--- src/rtl/dr_sync_rx.sv ---
// Async completion-token receiver: sync done_in, 4-phase ack, queue words in a DEPTH-entry FIFO.
// Push/ack SYNC_STAGES edges after done_in is first sampled high; a full FIFO withholds ack (no drops).
module dr_sync_rx #(
    parameter int DATA_W      = 8,
    parameter int DEPTH       = 4,
    parameter int SYNC_STAGES = 2
) (
    input  logic                     clk,
    input  logic                     rst,
    input  logic                     done_in,
    input  logic [DATA_W-1:0]        data_in,
    output logic                     ack_out,
    output logic                     out_valid,
    input  logic                     out_ready,
    output logic [DATA_W-1:0]        out_data,
    output logic [$clog2(DEPTH):0]   fifo_count
);

    localparam int AW = $clog2(DEPTH);
    localparam int CW = AW + 1;

    typedef enum logic [1:0] {
        S_INIT = 2'd0,
        S_IDLE = 2'd1,
        S_ACK  = 2'd2
    } state_t;

    state_t                  r_state;
    logic                    r_ack;
    logic [SYNC_STAGES-1:0]  r_sync;
    logic [AW-1:0]           r_wr_ptr;
    logic [AW-1:0]           r_rd_ptr;
    logic [CW-1:0]           r_count;
    logic [DATA_W-1:0]       r_mem [DEPTH];

    logic w_done_s;
    logic w_full;
    logic w_push;
    logic w_pop;

    assign w_done_s = r_sync[SYNC_STAGES-1];
    assign w_full   = (r_count == CW'(DEPTH));
    assign w_push   = (r_state == S_IDLE) && w_done_s && !w_full;
    assign w_pop    = (r_count != '0) && out_ready;

    assign ack_out    = r_ack;
    assign out_valid  = (r_count != '0);
    assign out_data   = r_mem[r_rd_ptr];
    assign fifo_count = r_count;

    // Reset to all-ones: a token possibly in flight at reset is never captured twice.
    always_ff @(posedge clk or negedge rst) begin
        if (!rst) begin
            r_sync <= '1;
        end else begin
            r_sync <= {r_sync[SYNC_STAGES-2:0], done_in};
        end
    end

    always_ff @(posedge clk or negedge rst) begin
        if (!rst) begin
            r_state <= S_INIT;
            r_ack   <= 1'b0;
        end else begin
            case (r_state)
                S_INIT: begin
                    r_ack <= 1'b0;
                    if (!w_done_s) r_state <= S_IDLE;
                end
                S_IDLE: begin
                    if (w_push) begin
                        r_ack   <= 1'b1;
                        r_state <= S_ACK;
                    end
                end
                S_ACK: begin
                    if (!w_done_s) begin
                        r_ack   <= 1'b0;
                        r_state <= S_IDLE;
                    end
                end
                default: begin
                    r_ack   <= 1'b0;
                    r_state <= S_INIT;
                end
            endcase
        end
    end

    always_ff @(posedge clk or negedge rst) begin
        if (!rst) begin
            r_wr_ptr <= '0;
            r_rd_ptr <= '0;
            r_count  <= '0;
        end else begin
            if (w_push) r_wr_ptr <= r_wr_ptr + AW'(1);
            if (w_pop)  r_rd_ptr <= r_rd_ptr + AW'(1);
            case ({w_push, w_pop})
                2'b10:   r_count <= r_count + CW'(1);
                2'b01:   r_count <= r_count - CW'(1);
                default: r_count <= r_count;
            endcase
        end
    end

    // Storage is deliberately left unreset; occupancy alone defines validity.
    always_ff @(posedge clk) begin
        if (w_push) r_mem[r_wr_ptr] <= data_in;
    end

endmodule

--- config.mk ---
export PLATFORM = asap7
export DESIGN_NAME = dr_sync_rx
export DESIGN_NICKNAME = d
export VERILOG_FILES = /design/src/rtl/dr_sync_rx.sv
export SDC_FILE = /design/constraint.sdc
export NUM_CORES = 1
export LEC_CHECK = 0
export BUFFER_PORTS_ARGS = -buffer_cell BUFx4_ASAP7_75t_R
export CORE_MARGIN = 3
export CORE_UTILIZATION = 45
export CORNER = BC
export CTS_CLUSTER_DIAMETER = 20
export DETAILED_ROUTE_END_ITERATION = 6
export GPL_ROUTABILITY_DRIVEN = 0
export GPL_TIMING_DRIVEN = 0
export MAX_ROUTING_LAYER = M5
export PLACE_DENSITY = 0.69
export SLEW_MARGIN = 15
export SYNTH_ARGS = -nofsm -noshare
export SYNTH_HDL_FRONTEND = slang
export SYNTH_SLANG_ARGS = --single-unit
export TNS_END_PERCENT = 10
--- constraint.sdc ---
# times in ps, capacitances in fF
create_clock -name clk -period 310 [get_ports clk]
set_input_delay 31 -clock clk [delete_from_list [all_inputs] [get_ports clk]]
set_output_delay 31 -clock clk [all_outputs]
set_load 5 [all_outputs]
==> Word level (Yosys, flattened, before mapping) <==
Memory sizes are Yosys's and may differ from the RTL's.
Cells that the tools add are included.
{ "totals": {"output_inout_bits": 13, "regBits": 12, "mem_bits_rw": 32, "memories": 1, "wordCells": 38} }
{ "memory_table": {"columns": ["name", "depth", "word_bits", "read_ports", "rd_ports_with_merged_regs", "write_ports", "line", "rtl"], "rows": [
  ["r_mem", 4, 8, 1, 0, 1, "34", "logic [DATA_W-1:0] r_mem [DEPTH];"]
]} }
{ "op_classes": {"reduce_logical": 10, "n_mux": 9, "eq_ne": 8, "add_sub_neg": 4} }
{ "ops": {"columns": ["cell", "count"], "rows": [
  ["2-bit != test, second input constant", 3],
  ["3-bit one-hot mux with 2 select lines", 1],
  ["2-bit by 1-bit adder with 2-bit output, second input constant", 2],
  ["2-bit by 1-bit equality test with 1-bit output, second input constant", 2],
  ["2-bit equality test, second input constant", 2],
  ["1-bit two-way mux", 4],
  ["2-bit two-way mux", 2],
  ["2-bit one-hot mux with 2 select lines", 1],
  ["2-bit AND reduction", 2],
  ["3-bit by 1-bit adder with 3-bit output, second input constant", 1],
  ["3-bit equality test, second input constant", 1],
  ["1-bit logical AND", 3],
  ["3-bit nonzero test", 1],
  ["3-bit by 1-bit subtractor with 3-bit output, second input constant", 1],
  ["2-bit logical NOT", 1],
  ["1-bit one-hot mux with 2 select lines", 1],
  ["2-bit nonzero test", 1],
  ["2-bit OR reduction", 1],
  ["1-bit logical NOT", 1]
]} }

==> Longest topological paths before layout <==
{ "depth": {"word_depth": 5, "mapped_depth": 5, "depth_no_buf": 4} }

==> Least setup slack after synthesis <==
Ideal clock, no wire load.
{ "synth_path": {"path_kind": "flip-flop to output port", "startpoint": "register r_rd_ptr[0]", "endpoint": "output port out_data[0]", "path_buffers": 2, "required_time_ps": 279.0, "slack_ps": 132.5, "path_stages_with_launch": 6, "arrival_time_ps": 146.5, "path_cell_list": "DFFASRHQNx1 > BUFx2 > BUFx2 > NAND2x1 > OA211x2 > AO21x1"} }
{ "synth_between": {"elab_chain_len": 1} }
{ "synth_rtl": {"columns": ["item", "line", "rtl"], "rows": [
  ["from (decl)", "32", "logic [AW-1:0] r_rd_ptr;"],
  ["from (signal assigned)", "97", "if (w_pop) r_rd_ptr <= r_rd_ptr + AW'(1);"],
  ["memory read 4 x 8 bit", null, null],
  ["to (decl)", "15", "output logic [DATA_W-1:0] out_data,"]
]} }
Every way passes these cells.

==> Worst setup path after layout <==
Same ends and word-level chain as after synthesis.

==> summary.md <==
| Metric | Value |
|---|---|
| Outcome | `finished, final reports clean` |
| Std-Cell Rows | `30` |
| Starting Density | `46.7%` |
| FF/Latch Area | `13.9 sq um` |
| Setup crit end kind | `output pin` |
| Clock buffer depth | `2` |
| Clock H-tree levels | `2` |
| Sequential fraction of the synthesis area | `44.1%` |
| CTS tree | `done` |
| Synth warn | `1` |
| Worst path required time | `279 ps` |
| Via/cell ratio | `6.44` |
| PortBufs | `24` |
| Worst vdd ir | `5380 uV` |
| Critical Path Fanout Max | `10` |
| Skew final | `3.99 ps` |
| Synth Instances | `245` |
| Post-synth top area share | `29.7%` |
| DR vias | `2,267` |
| Vias in the first global route | `2,075` |
| FF+latch count, synth | `44` |
| # setup viols final | `0` |
| Fmax | `approximately 4 GHz` |
| Fraction of layout cells with a size suffix above 1 | `39.4%` |
| Worst setup path startpoint | `r_rd_ptr[0]$_DFFE_PN0P_` |
| Worst R2R Path Depth | `4` |
| CP Class | `reg2out` |
| Nets | `303` |
| R2R setup slack | `125 ps` |
| DRT iter0 DRCs | `63` |
| Root buf cell | `BUFx2` |
| Clk Latency, worst-skew pair | `~41 ps` |
| Final min period | `248 ps` |
| Die W | `between 10 and 15 um` |
| Post-Syn Area | `31.4 sq um` |
| Worst relative slew slack | `82.6%` |
| Multi-input logic area | `between 10 and 15 sq um` |
| Leakage | `between 0.02 and 0.025 uW` |
| Crit Reg-Reg Endpoint | `r_mem[0][2]$_DFFE_PP_` |
| Final setup TNS | `0 ps` |
| WP data arrival | `approximately 220 ps` |
| RSZ-0062 raised after global routing | `no` |
| Tcrit/Tclk final | `between 70% and 80%` |
| Worst Tran Pin Value | `55.7 ps` |
| Hpwl dp | `497 um` |
| Core Footprint | `67.4 sq um` |
| Clk sinks | `44` |
| Post-CTS Resized | `0` |
| Post-route DRC violation count | `0` |
| ANT cells | `0` |
| Num ports | `25` |
| Die H | `~14 um` |
| Startpoint of the worst register-to-register path | `r_state[0]$_DFFE_PN0P_` |
| Power density cells | `34,800 nW/um^2` |
| Slew Viols, Final | `0` |
| Number of fill cells | `373` |
| Die Area | `206 sq um` |
| Cts bufs inserted | `5` |
| Final antenna-violating net count | `0` |
| Total Routing Usage GR | `5.20%` |
| Fin. Hold Viols | `0` |
| Final Cell Area | `between 30 and 40 sq um` |
| Startpoint Class | `flop` |
| Syn avg cell area | `0.128 sq um` |
| Drt total wl | `689 um` |
| DRT Pass-1 Iters | `6` |
| Syn-to-layout area delta | `17.7%` |
| DP Area | `36.1 sq um` |
| HP Class | `in2reg` |
| Yosys top cell by area | `DFFHQNx1` |
| GRT overflow | `0` |
| First-pass GRT wire length | `approximately 1100 um` |
| Detailed-route wire length per cell | `1.96 um` |
| Largest net degree at the start of global routing | `14` |
| Worst Setup EP | `out_data[0]` |
| Synth cell types | `28` |
| Max-cap violations | `0` |
| Area contributors post-synth | `DFFHQNx1 (30%), DFFASRHQNx1 (14%), OA21x2 (11%)` |
| Clock transition at path regs | `around 30 ps` |
metrics by stage:
step           utilization [%]  total power [uW]  instances  hold WS [ps]  setup WS [ps]
2_1_floorplan                -              1040        256          5.21            133
3_3_place_gp              53.6              1190        340          32.1            112
3_5_place_dp              53.6              1200        340          33.0            111
4_1_cts                   54.9              1290        352          1.61           61.7
5_1_grt                   54.9              1330        352         0.104           54.0
6_report                  54.9              1290        352          2.53           62.5
logic make-up after synthesis:
family / Yosys count / share of synthesized area, %
AO/OA/AOI/OAI: 64 / 20.6
XOR/XNOR: 4 / 2.04
buffers and inverters: 57 / 9.69
flip-flops: 44 / 44.1
other: 1 / 0.139
AND/OR/NAND/NOR: 75 / 23.4
cells in the mapped netlist, drive strengths merged:
cell type  instances
INV               45
AOI21              1
OR2                1
BUF               12
DFFASRHQN         12
AND4               4
AO21              17
AND2               3
NAND2             15
OR3                6
OR4               34
DFFHQN            32
TIEHI              1
OAI21              1
XNOR2              3
NOR2               8
OA211             10
OA21              34
AO22               1
XOR2               1
AND3               4
cell type report:
type                       instances  area share [%]
multi-input combinational        143            39.1
sequential                        44            37.5
timing repair buffer              28            7.41
inverter                          45            5.44
tap                               60            4.73
buffer                            12            2.80
tie                               12            1.42
clock buffer                       7            1.38
clock inverter                     1           0.197
where the power goes:
part / internal [uW] / switching, uW
Sequential: 397 / 66.4
Clock: 31.9 / 69.5
Combinational: 363 / 360
placed cells by master (no fill, tap or decap):
master,count
DFFASRHQNx1,12
NOR2x1,8
OR3x2,1
BUFx3,6
BUFx4,24
NAND2x2,1
XOR2x2,1
AO22x1,1
OA21x2,34
OA211x2,10
OR4x1,27
INVx1,43
OR2x2,1
OAI21x1,1
OR4x2,7
AOI21x1,1
INVx3,2
BUFx2,16
OR3x1,5
NAND2x1,14
TIEHIx1,12
INVx2,1
AO21x1,17
BUFx6f,1
DFFHQNx1,32
AND3x1,4
AND4x2,4
XNOR2x2,3
AND2x2,3
how the worst min path moves through the flow:
stage	startpoint	endpoint	cells after the start
6_report	done_in	r_sync[0]$_DFF_PN1_	2
5_1_grt	done_in	r_sync[0]$_DFF_PN1_	2
4_1_cts	done_in	r_sync[0]$_DFF_PN1_	2
3_5_place_dp	r_sync[0]$_DFF_PN1_	r_sync[1]$_DFF_PN1_	1
3_3_place_gp	r_sync[0]$_DFF_PN1_	r_sync[1]$_DFF_PN1_	1
2_1_floorplan	rst	r_sync[0]$_DFF_PN1_	0
routing by layer:
metal | part of all wire, % | vias to the layer above | wire length (um) | GRT usage, %
M2 | 42 | 1216 | 291 | 8.96
M3 | 47 | 112 | 324 | 7.76
M7 | 0 | - | 0 | -
M6 | 0 | 0 | 0 | -
M4 | 7.0 | 22 | 48 | 1.40
M1 | - | 917 | - | -
M5 | 3.5 | 0 | 24 | 1.23
critical path, cell delays in order, from the launching register on:
cell         delay [ps]
DFFASRHQNx1          42
BUFx2                23
BUFx2                33
NAND2x1               8
OA211x2              27
AO21x1               17
BUFx4                22
flip-flops by register name, summed over array words and instances, names as in the netlist:
signal and flops:
r_mem 32, fifo_count 3, r_sync 2, ack_out 1, r_rd_ptr 2, r_wr_ptr 2, r_state 2
timing repair:
action | 4_1_cts | 5_1_grt
hold buffers | 4 | 0
setup buffers | 0 | 0
setup endpoints to repair | 0 | 0
hold endpoints to repair | 13 | 0
No activity file was read; power rests on OpenSTA's default activity.
